--- src/rtl/cpu_clk_pkg.sv ---
// Shared types and constants for the CPU clock-enable sequencer.
// State encodings are visible on the controller's state output.
package cpu_clk_pkg;

    typedef enum logic [1:0] {
        StIdle  = 2'd0,
        StRun   = 2'd1,
        StStep  = 2'd2,
        StBreak = 2'd3
    } clk_state_e;

    localparam int unsigned DefaultDiv = 32'd50_000_000;
    localparam int unsigned SyncDepth  = 2;

endpackage

--- src/rtl/cpu_clock_controller_sync_edge.sv ---
// Multi-flop synchronizer for an asynchronous level, plus a registered
// one-cycle pulse on each rising edge of the synchronized level.
module sync_edge
    import cpu_clk_pkg::*;
(
    input  logic clk_in,
    input  logic rst_n,
    input  logic d_i,
    output logic level_o,
    output logic rise_o
);

    logic [SyncDepth-1:0] sync_q;
    logic                 prev_q;
    logic                 rise_q;

    always_ff @(posedge clk_in or negedge rst_n) begin
        if (!rst_n) begin
            sync_q <= '0;
            prev_q <= 1'b0;
            rise_q <= 1'b0;
        end else begin
            sync_q <= {sync_q[SyncDepth-2:0], d_i};
            prev_q <= sync_q[SyncDepth-1];
            rise_q <= sync_q[SyncDepth-1] & ~prev_q;
        end
    end

    assign level_o = sync_q[SyncDepth-1];
    assign rise_o  = rise_q;

endmodule

--- src/rtl/cpu_clock_controller.sv ---
// Generates the core's one-cycle clock enable: free-run at a programmable
// divide ratio, single-step from a button, or held stopped on a break request.
module cpu_clock_controller
    import cpu_clk_pkg::*;
#(
    parameter int unsigned DIV_W       = 32,
    parameter int unsigned CNT_W       = 32,
    parameter int unsigned DEFAULT_DIV = DefaultDiv
) (
    input  logic             clk_in,
    input  logic             rst_n,
    input  logic             run_sw,
    input  logic             step_btn,
    input  logic             halt_req,
    input  logic             div_load,
    input  logic [DIV_W-1:0] div_value,
    output logic             cpu_ce,
    output logic [1:0]       state,
    output logic             halted,
    output logic [CNT_W-1:0] cycle_count
);

    logic run_s;
    logic run_rise;
    logic step_level;
    logic step_rise;
    logic unused_sync;

    sync_edge u_run_sync (
        .clk_in  (clk_in),
        .rst_n   (rst_n),
        .d_i     (run_sw),
        .level_o (run_s),
        .rise_o  (run_rise)
    );

    sync_edge u_step_sync (
        .clk_in  (clk_in),
        .rst_n   (rst_n),
        .d_i     (step_btn),
        .level_o (step_level),
        .rise_o  (step_rise)
    );

    assign unused_sync = run_rise ^ step_level;

    clk_state_e       state_q, state_d;
    logic             cpu_ce_q, cpu_ce_d;
    logic             halted_q, halted_d;
    logic [DIV_W-1:0] div_cnt_q, div_cnt_d;
    logic [DIV_W-1:0] div_reg_q, div_reg_d;
    logic [CNT_W-1:0] cycle_cnt_q, cycle_cnt_d;
    logic             div_term;

    assign div_term = (div_cnt_q == (div_reg_q - DIV_W'(1)));

    always_comb begin
        state_d   = state_q;
        cpu_ce_d  = 1'b0;
        div_cnt_d = div_cnt_q;
        div_reg_d = div_reg_q;

        unique case (state_q)
            StIdle: begin
                if (halt_req) begin
                    state_d = StBreak;
                end else if (run_s) begin
                    state_d   = StRun;
                    div_cnt_d = '0;
                end else if (step_rise) begin
                    state_d  = StStep;
                    cpu_ce_d = 1'b1;
                end
            end
            StRun: begin
                if (halt_req) begin
                    state_d = StBreak;
                end else if (!run_s) begin
                    state_d = StIdle;
                end else if (div_term) begin
                    div_cnt_d = '0;
                    cpu_ce_d  = 1'b1;
                end else begin
                    div_cnt_d = div_cnt_q + DIV_W'(1);
                end
            end
            StStep: begin
                state_d = halt_req ? StBreak : StIdle;
            end
            StBreak: begin
                if (!run_s && !halt_req) begin
                    state_d = StIdle;
                end
            end
            default: state_d = StIdle;
        endcase

        // A load restarts the period; in RUN it also swallows a coincident terminal pulse.
        if (div_load) begin
            div_reg_d = (div_value == '0) ? DIV_W'(1) : div_value;
            div_cnt_d = '0;
            if (state_q == StRun) begin
                cpu_ce_d = 1'b0;
            end
        end

        halted_d = (state_d == StBreak);
    end

    always_comb begin
        cycle_cnt_d = cycle_cnt_q;
        if (cpu_ce_q && (cycle_cnt_q != '1)) begin
            cycle_cnt_d = cycle_cnt_q + CNT_W'(1);
        end
    end

    always_ff @(posedge clk_in or negedge rst_n) begin
        if (!rst_n) begin
            state_q     <= StIdle;
            cpu_ce_q    <= 1'b0;
            halted_q    <= 1'b0;
            div_cnt_q   <= '0;
            div_reg_q   <= DIV_W'(DEFAULT_DIV);
            cycle_cnt_q <= '0;
        end else begin
            state_q     <= state_d;
            cpu_ce_q    <= cpu_ce_d;
            halted_q    <= halted_d;
            div_cnt_q   <= div_cnt_d;
            div_reg_q   <= div_reg_d;
            cycle_cnt_q <= cycle_cnt_d;
        end
    end

    assign cpu_ce      = cpu_ce_q;
    assign state       = state_q;
    assign halted      = halted_q;
    assign cycle_count = cycle_cnt_q;

endmodule
--- config.mk ---
export PLATFORM = asap7
export DESIGN_NAME = cpu_clock_controller
export DESIGN_NICKNAME = d
export VERILOG_FILES = /design/src/rtl/cpu_clk_pkg.sv /design/src/rtl/cpu_clock_controller_sync_edge.sv /design/src/rtl/cpu_clock_controller.sv
export SDC_FILE = /design/constraint.sdc
export NUM_CORES = 1
export LEC_CHECK = 0
export BUFFER_PORTS_ARGS = -buffer_cell BUFx2_ASAP7_75t_R
export CORE_MARGIN = 1.2
export CORE_UTILIZATION = 35
export CORNER = WC
export CTS_CLUSTER_DIAMETER = 25
export DETAILED_ROUTE_END_ITERATION = 16
export HOLD_SLACK_MARGIN = 15.0
export PLACE_DENSITY_LB_ADDON = 0.15
export SYNTH_ARGS = -nofsm -noshare
export SYNTH_HDL_FRONTEND = slang
export SYNTH_SLANG_ARGS = --single-unit
--- constraint.sdc ---
# times in ps, capacitances in fF
create_clock -name clk_in -period 2110 [get_ports clk_in]
set_input_delay 633 -clock clk_in [delete_from_list [all_inputs] [get_ports clk_in]]
set_output_delay 633 -clock clk_in [all_outputs]
set_load 0.5 [all_outputs]
[Yosys cells after proc, flatten, opt, wreduce, memory -nomap -nowiden]
Cells that the tools add are included.
Storage, ports and cells
  register bits after elaboration: 106
  latch bits: 0
  RAM bits: 0
  bits in read-only memories: 0
  word-level logic and storage cells: 58
  memories: 0
Operators by class
  $add $sub $neg: 3
  multiply operators: 0
  div/mod/pow operators: 0
  $lt $le $gt $ge: 0
  eq/ne operators: 10
  shifts and indexed selects: 0
  multiplexer cells: 25
  bitwise logic cells: 2
  reductions and logical operators: 8
Operators with widths (number)
  2-to-1 mux 32 bit: 7
  adder 32 x 1 -> 32 bit (second input constant): 2
  case mux 32 bit (2 select lines): 1
  equality test 32 bit: 1
  logical NOT 32 bit: 1
  != test 32 bit (second input constant): 1
  subtractor 32 x 1 -> 32 bit (second input constant): 1
  2-to-1 mux 2 bit: 7
  2-to-1 mux 1 bit: 8
  case mux 2 bit (4 select lines): 1
  equality test 2 bit (second input constant): 3
  != test 3 x 2 -> 1 bit (second input constant): 2
  != test 3 bit (second input constant): 2
  AND reduction 5 bit: 1
  nonzero test 3 bit: 1
  equality test 2 x 1 -> 1 bit (second input constant): 1
  logical AND 1 bit: 2
  logical NOT 1 bit: 2
  logical NOT 2 bit: 1
  case mux 1 bit (2 select lines): 1
  AND 1 bit: 1
  NOT 1 bit: 1

[Longest topological paths before layout]
Gate-level depths: netlist of the first run.
  word-level depth: 8
  gate-level depth with buffers: 12

[Modules after synthesis]
From an unflattened synthesis of the first run, not the netlist that was laid out.
Unflattened totals
  cells, all modules: 598
  area total of the unflattened synthesis: 90.425 µm²
By module, submodules not included
  cpu_clock_controller: times used 1, cells each 580, area an instance 86.664 µm²
  sync_edge: times used 2, cells each 9, area an instance 1.881 µm²

[Worst setup path after synthesis of the first run]
Ideal clock, no wire load.
  kind: input -> register
  from: in halt_req
  to: reg div_cnt_q[31]
  setup time: 33.9 ps
  data arrival time: 1057.4 ps
  path slack: 1018.7 ps
  cell stages on the path: 9
  path buffers: 0
  path through: INVx1 -> AND3x1 -> NOR2x1 -> OR3x1 -> OR2x2 -> OR5x1 -> OR3x1 -> XOR2x2 -> AND2x2
On the way
  word-level cells in the longest chain between the ends: 2
  elaborated cells on any way between the ends: 3
Ends and longest elaborated chain
  start: declaration: line cpu_clock_controller.sv:14  | input logic halt_req,
  != test 3 bit (no source line)
  AND reduction 5 bit (no source line) *
  end signal: assignment: line cpu_clock_controller.sv:129  | div_cnt_q <= div_cnt_d;
  end: declaration: line cpu_clock_controller.sv:50  | logic [DIV_W-1:0] div_cnt_q, div_cnt_d;
Every way passes the cells marked *; elsewhere a longest branch is shown, timed or not.
A chain may end at the register's enable or synchronous reset.

[Worst setup path after layout of the first run]
Ends and elaborated chain as after synthesis.

==> results of run 1 <==
## placed cells by master (no fill, tap or decap), types with 3 or more instances in the layout
master / n
AO22x1: 9
NOR2x1: 41
AND3x1: 34
OR2x2: 17
BUFx2: 74
OAI21x1: 17
OA211x2: 5
INVx1: 83
OR5x1: 9
DFFASRHQNx1: 106
BUFx4: 9
AND4x1: 35
XOR2x2: 25
AND5x1: 16
AND2x2: 37
OR3x1: 39
AO21x1: 60
TIEHIx1: 106
INVx5: 4
NAND3x1: 3
XNOR2x2: 44
AOI21x1: 8
NAND2x1: 12
OA21x2: 8
OR4x1: 19
## logic make-up (layout without fill, tap and decap cells)
| kind of cell | Yosys count | in the layout | share of synthesized area [%] |
|---|---|---|---|
| AOI/OAI and AO/OA | 113 | 113 | 12.6 |
| xor gates and xnor gates | 69 | 69 | 11.9 |
| buffers and inverters | 103 | 175 | 5.50 |
| DFF | 106 | 106 | 43.3 |
| other | 1 | 106 | 0.0472 |
| and+or+nand+nor | 262 | 262 | 26.6 |
## cells in the mapped netlist
library cell	count
OR2x2	17
XNOR2x2	44
AOI21x1	8
OA211x2	5
AND3x1	34
AOI211x1	1
TIEHIx1	1
OAI22x1	1
DFFASRHQNx1	106
INVx1	83
BUFx3	1
OR4x1	19
AND5x1	16
OR5x1	9
BUFx2	19
AO22x1	9
OR3x1	39
OAI21x1	17
AO21x1	60
OA22x2	1
XOR2x2	25
NAND2x1	12
AND4x1	35
AO221x1	1
OA21x2	8
NAND3x1	3
AO32x1	1
OA31x2	1
NOR2x1	41
AND2x2	37
## sequential cells by signal (all words and copies together) (netlist names)
signal,cells
u_step_sync.prev_q,1
u_run_sync.sync_q,2
div_reg_q,32
div_cnt_q,32
cycle_count,32
u_step_sync.sync_q,2
cpu_ce,1
state,2
u_step_sync.rise_o,1
halted,1
## where the power goes
group          internal [uW]  switching, uW
clock                   8.25           17.3
sequential              31.5           2.55
combinational           7.18           7.73
total                   47.0           27.6
## layout make-up
type | instances | share of cell area (%)
sequential | 106 | 37.6
multi-input combinational | 444 | 44.4
timing repair buffer | 76 | 5.28
inverter | 83 | 3.40
tap | 118 | 3.22
clock inverter | 6 | 0.819
tie | 106 | 4.34
clock buffer | 10 | 0.928
## metrics by stage
step / hold WS (ps) / utilization [%] / std cells / total power [uW] / worst slack [ps]
4_1_cts: 68.8 / 41.4 / 949 / 76.7 / 1001
6_report: 67.1 / 41.4 / 949 / 75.6 / 997
2_1_floorplan: 67.2 / - / 759 / 47.1 / 1019
5_1_grt: 69.6 / 41.4 / 949 / 79.3 / 982
3_3_place_gp: 68.5 / 40.7 / 933 / 50.8 / 898
3_5_place_dp: 69.5 / 40.7 / 933 / 51.0 / 890
## how the worst max path moves through the flow
stage	start	to	slack [ps]	depth (start not counted)
2_1_floorplan	halt_req	div_cnt_q[31]$_DFFE_PN0P_	1019	9
3_3_place_gp	halt_req	div_cnt_q[31]$_DFFE_PN0P_	898	11
3_5_place_dp	halt_req	div_cnt_q[31]$_DFFE_PN0P_	890	11
4_1_cts	halt_req	div_cnt_q[31]$_DFFE_PN0P_	1001	11
5_1_grt	halt_req	div_cnt_q[31]$_DFFE_PN0P_	982	11
6_report	halt_req	div_cnt_q[31]$_DFFE_PN0P_	997	11
## metal layers
metal	track usage, %	part of all wire, %	up-vias
M7	0	0	-
M6	0	0	2
M5	1.50	2.0	2
M4	2.00	6.8	32
M3	12.9	47	259
M2	16.9	44	3677
M1	-	-	2493
==> metrics, run 1 <==
Worst setup SP type input pin; total wire length 1910 microns; core area 258 sq um; largest net degree at the start of global routing 67; ANT nets after route 0; Cell Area, Synth 92.7 sq um; GRT Util Overall 6.79%; DR WL/cell between 2 and 2.5 microns; Seq/Total Area, Yosys 43.3%; launch point of the worst reg-to-reg path div_reg_q[0]$_DFFE_PN0P_; Hold Crit Start u_step_sync.sync_q[0]$_DFF_PN0_; CP Data Arrival Time 1185 ps; crit-path max FO 22; Buf+Inv Stages, Crit Path 3; cts repair resizes 0; CTS tree done; max frequency 899 MHz; final setup TNS 0 ps; Initial DRC Count 211; Synth area leader DFFASRHQNx1; first-pass GRT wire length 3080 microns; clk_skew approximately 8.5 ps; Hold Path Depth 1; Final Cycle Share 52.7%; PwrDens 708 nW/um^2; post-route minimum period around 1100 ps; Final Instance Area 107 sq um; Cell Rows 59; Yosys warning count 1; synth top area cells DFFASRHQNx1 (43%), XNOR2x2 (7.6%), AO21x1 (5.7%), XOR2x2 (4.3%), INVx1 (3.9%); Leakage Power roughly 1.0 uW; Nets 864; DR vias 6465; Clock Sinks ~110; clock buffer depth 2; Synth top area share 43.3%; clock-pin slew on the worst setup and hold paths 49 ps; mean number of vias per cell 6.81; worst-margin pin slew 261 ps; Max-Cap Viols 0; Fin. Hold Viols 0; M3 WL 895 microns; kind of critical path in2reg; Post-CTS Hold Buffers 0; IO Count 74; Critical Path RT 2183 ps; Max VDD drop 0.309 mV; #FFs+latches synth 106; FF-to-FF setup slack 1217 ps; detailed placer's ending HPWL 1510 microns; RSZ-0062 raised after global routing no; max-slew violations 0; RR Endpoint div_cnt_q[23]$_DFFE_PN0P_; number of diodes 0; Num CTS Buffers 9; area taken by multi-input logic gates 47.4 sq um; Die Y around 19 microns; Die ar. 349 sq um; worst hold path type reg2reg; Die Span X 18.7 microns; Cell variety after synth 30; delay-heaviest family, CP simple AND/OR/NAND/NOR gates; Initial DRT Pass Iterations 4; slowest CP cell OR5x1; DR DRC count 0; Final setup violation count 0; CP max stage delay 92 ps; hold path endpoint u_step_sync.sync_q[1]$_DFF_PN0_; WL M4 130 microns; # H-tree levels 3; port bufs 73; Area Overhead vs Synth 15.2%; critical path, cell by cell BUFx2, INVx1, AND3x1, NOR2x1, BUFx2, OR3x1, OR2x2, OR5x1, OR3x1, XOR2x2, AND2x2; status completed; postcts setup bufs 0; fill count 1307; WL M2 848 microns; Post-DP Area 105 sq um; number of global-route vias before repair 5999; Reg2Reg Depth 9; gpl congestion 0.590; Crit. End Element flip-flop; Clock Latency Late Sink between 100 and 150 ps; Slew headroom 18.6%; clock root buffer BUFx4; Syn Area/Cell 0.142 sq um; GRT Residual Overflow 0; Synth Instances 654; starting density of the core 35.9%; layout cell share with drive strength beyond 1 27.7%; register area 40.2 sq um
(Power assumes the default switching activity.)
==> inputs of run 2 (changes only) <==
--- a/config.mk
+++ b/config.mk
@@ -5,6 +5,7 @@
 export SDC_FILE = /design/constraint.sdc
 export NUM_CORES = 1
 export LEC_CHECK = 0
+export ABC_AREA = 1
 export BUFFER_PORTS_ARGS = -buffer_cell BUFx2_ASAP7_75t_R
 export CORE_MARGIN = 1.2
 export CORE_UTILIZATION = 35
==> constraint.sdc (replaced) <==
# times in ps, capacitances in fF
create_clock -name clk_in -period 1150 [get_ports clk_in]
set_input_delay 345 -clock clk_in [delete_from_list [all_inputs] [get_ports clk_in]]
set_output_delay 345 -clock clk_in [all_outputs]
set_load 0.5 [all_outputs]
==> run 2 against run 1 <==
Worst hold slack worse by 3.6 ps. Clock skew is 0.57 ps higher. Sequential power rose by 93%. Global-route usage barely moved. Critical path type is now reg2reg. Largest power group unchanged.
==> metrics, run 2 <==
Clock power frac 31.4%; switching power roughly 60 uW; Slew headroom a little over a fifth; clk_skew 9.05 ps; Synth Instances 773; Synth area leader DFFASRHQNx1; Cell Rows 63; GRT Residual Overflow 0; ANT nets after route 0; final setup TNS 0 ps; Max VDD drop 0.393 mV; Clock Latency Late Sink ~100 ps; gpl congestion 0.552; GRT Util Overall 6.75%; number of global-route vias before repair roughly 6400; Cell Area, Synth about 110 sq um; clock root buffer BUFx4; Yosys warning count 1; largest net degree at the start of global routing 57; kind of critical path reg2reg; Initial DRT Pass Iterations 3; port bufs 73; RR Endpoint div_cnt_q[9]$_DFFE_PN0P_; # H-tree levels 3; DR vias 6850; Die Y 19.8 microns; max-slew violations 0; Die Span X 19.8 microns; FF-to-FF setup slack 291 ps; RSZ-0062 raised after global routing no; postcts setup bufs 0; Critical Path RT 1243 ps; max frequency 1160 MHz; number of diodes 0; Die ar. 392 sq um; Post-CTS Hold Buffers 0; Crit. End Element flip-flop; Internal about 89 uW; worst hold path type reg2reg; DR DRC count 0; Synth top area share 37.9%; cts repair resizes 0; final core utilization 40.4%; combinational group share of total power 24.6%; Final Cycle Share 74.7%; worst-margin pin slew 251 ps; clock-pin slew on the worst setup and hold paths 52 ps; Num CTS Buffers 9; crit path to div_cnt_q[9]$_DFFE_PN0P_; CP Launch Point div_reg_q[1]$_DFFE_PN0P_; PwrDens 1260 nW/um^2; Most used DFF post-synth DFFASRHQNx1; IO Count between 70 and 80; Fin. Hold Viols 0; top post-synthesis cells by count INVx1 (110), DFFASRHQNx1 (106), NOR2x1 (95), NAND2x1 (71), XOR2x2 (56); clock buffer depth 2; launch point of the worst reg-to-reg path div_reg_q[1]$_DFFE_PN0P_; switching part of the total power 39.9%; most frequent cells in the layout INVx1 (109), DFFASRHQNx1 (106), TIEHIx1 (106); #FFs+latches synth 106; commonest non-fill, non-tap cell in the layout INVx1; first-pass GRT wire length 3350 microns; Clock Sinks about 110; total wire length 2100 microns; starting density of the core 35.9%; DR WL/cell 1.96 microns; core area 295 sq um; mean number of vias per cell 6.37; Reg2Reg Depth 17; CP Data Arrival Time around 950 ps; ys async rst share 100%; detailed placer's ending HPWL about 1700 microns; Syn Area/Cell approximately 0.14 sq um; Worst setup SP type flip-flop; register share of total power 44.0%; Initial DRC Count 76; Area Overhead vs Synth 12.4%; Leakage Power about 1.1 uW; synth top area cells DFFASRHQNx1 (38%), XOR2x2 (8.5%), NOR2x1 (7.8%), AOI21x1 (5.9%), NAND2x1 (5.9%); Final Instance Area 119 sq um; CTS tree done; crit-path max FO 17; Nets 982; Post-DP Area 117 sq um; Seq/Total Area, Yosys 37.9%; post-route minimum period 859 ps; Cell variety after synth 38; status completed; top-count cell post-synth INVx1; layout cell share with drive strength beyond 1 about 23%; Final setup violation count 0; Max-Cap Viols 0
## run 2: cell count changes in the layout (fill, tap and decap cells not counted), moves of 26 or more
cell     before  now
OR3x1        39   11
INVx1        83  109
NOR2x1       41   95
NAND2x1      12   71
AOI21x1       8   54
XNOR2x2      44    6
XOR2x2       25   56
## run 2: layer usage
metal  up-vias  GRT usage (%)  routed length [microns]  part of all wire, %
M4          46           2.29                      148                  7.0
M7           -              0                        0                    0
M6           0              0                        0                    0
M2        3863           16.0                      908                   43
M5           0           1.79                       53                  2.5
M3         230           13.0                      994                   47
M1        2711              -                        -                    -
## run 2: worst min-delay path by stage
stage                     depth (start not counted)  slack, ps                       startpoint                               to
final                                             1         64  u_step_sync.sync_q[0]$_DFF_PN0_  u_step_sync.sync_q[1]$_DFF_PN0_
after global routing                              1         68  u_step_sync.sync_q[0]$_DFF_PN0_  u_step_sync.sync_q[1]$_DFF_PN0_
after CTS                                         1         64  u_step_sync.sync_q[0]$_DFF_PN0_  u_step_sync.sync_q[1]$_DFF_PN0_
after detailed placement                          1         68  u_step_sync.sync_q[0]$_DFF_PN0_  u_step_sync.sync_q[1]$_DFF_PN0_
after global placement                            1         68   u_run_sync.sync_q[0]$_DFF_PN0_   u_run_sync.sync_q[1]$_DFF_PN0_
after floorplan                                   1         67   u_run_sync.sync_q[0]$_DFF_PN0_   u_run_sync.sync_q[1]$_DFF_PN0_
## run 2: cell families (layout without fill, tap and decap cells)
| kind of cell | Yosys count | after routing | share of synthesized area (%) |
|---|---|---|---|
| buffers and inverters | 137 | 208 | 7.49 |
| other | 1 | 106 | 0.0413 |
| and+or+nand+nor | 321 | 321 | 30.3 |
| DFF | 106 | 106 | 37.9 |
| AOI/OAI and AO/OA | 143 | 143 | 14.3 |
| xor gates and xnor gates | 65 | 65 | 9.88 |
## run 2: worst max-delay path, cell delays in order (launching register included)
cell and delay [ps]:
DFFASRHQNx1 155, NAND2x2 53, NOR2x2 55, NAND2x2 50, NOR2x2 39, INVx3 18, NOR2x2 24, NOR2x1 26
INVx1 23, NAND3x1 32, INVx2 17, NOR2x1 17, NAND2x1 16, NOR2x1 19, NAND2x1 16, OAI21x1 114
BUFx2 125, AOI21x1 30
## run 2: area by class of cell
type | instances | area (sq um)
sequential | 106 | 40.2
inverter | 115 | 5.15
multi-input combinational | 529 | 57.8
timing repair buffer | 77 | 5.79
tie | 106 | 4.64
clock buffer | 9 | 0.919
clock inverter | 7 | 0.948
tap | 126 | 3.67
fill | 1573 | 176
## run 2: power by group through the flow
stage,Sequential (uW),Clock (uW),Combinational [uW]
2_1_floorplan,66.3,0,32.5
3_3_place_gp,68.1,0,37.2
3_5_place_dp,67.9,0,37.2
4_1_cts,66.2,48.5,37.3
5_1_grt,66.6,50.9,39.4
6_report,66.1,47.2,36.9
## run 2: through the flow
step	power (uW)	worst slack [ps]	std cells	hold slack, ps
floorplan	98.8	385	878	67.2
global placement	105	244	1059	68.5
detailed placement	105	239	1059	68.2
CTS	152	280	1075	64.1
global route	157	238	1075	67.7
finish	150	291	1075	63.5
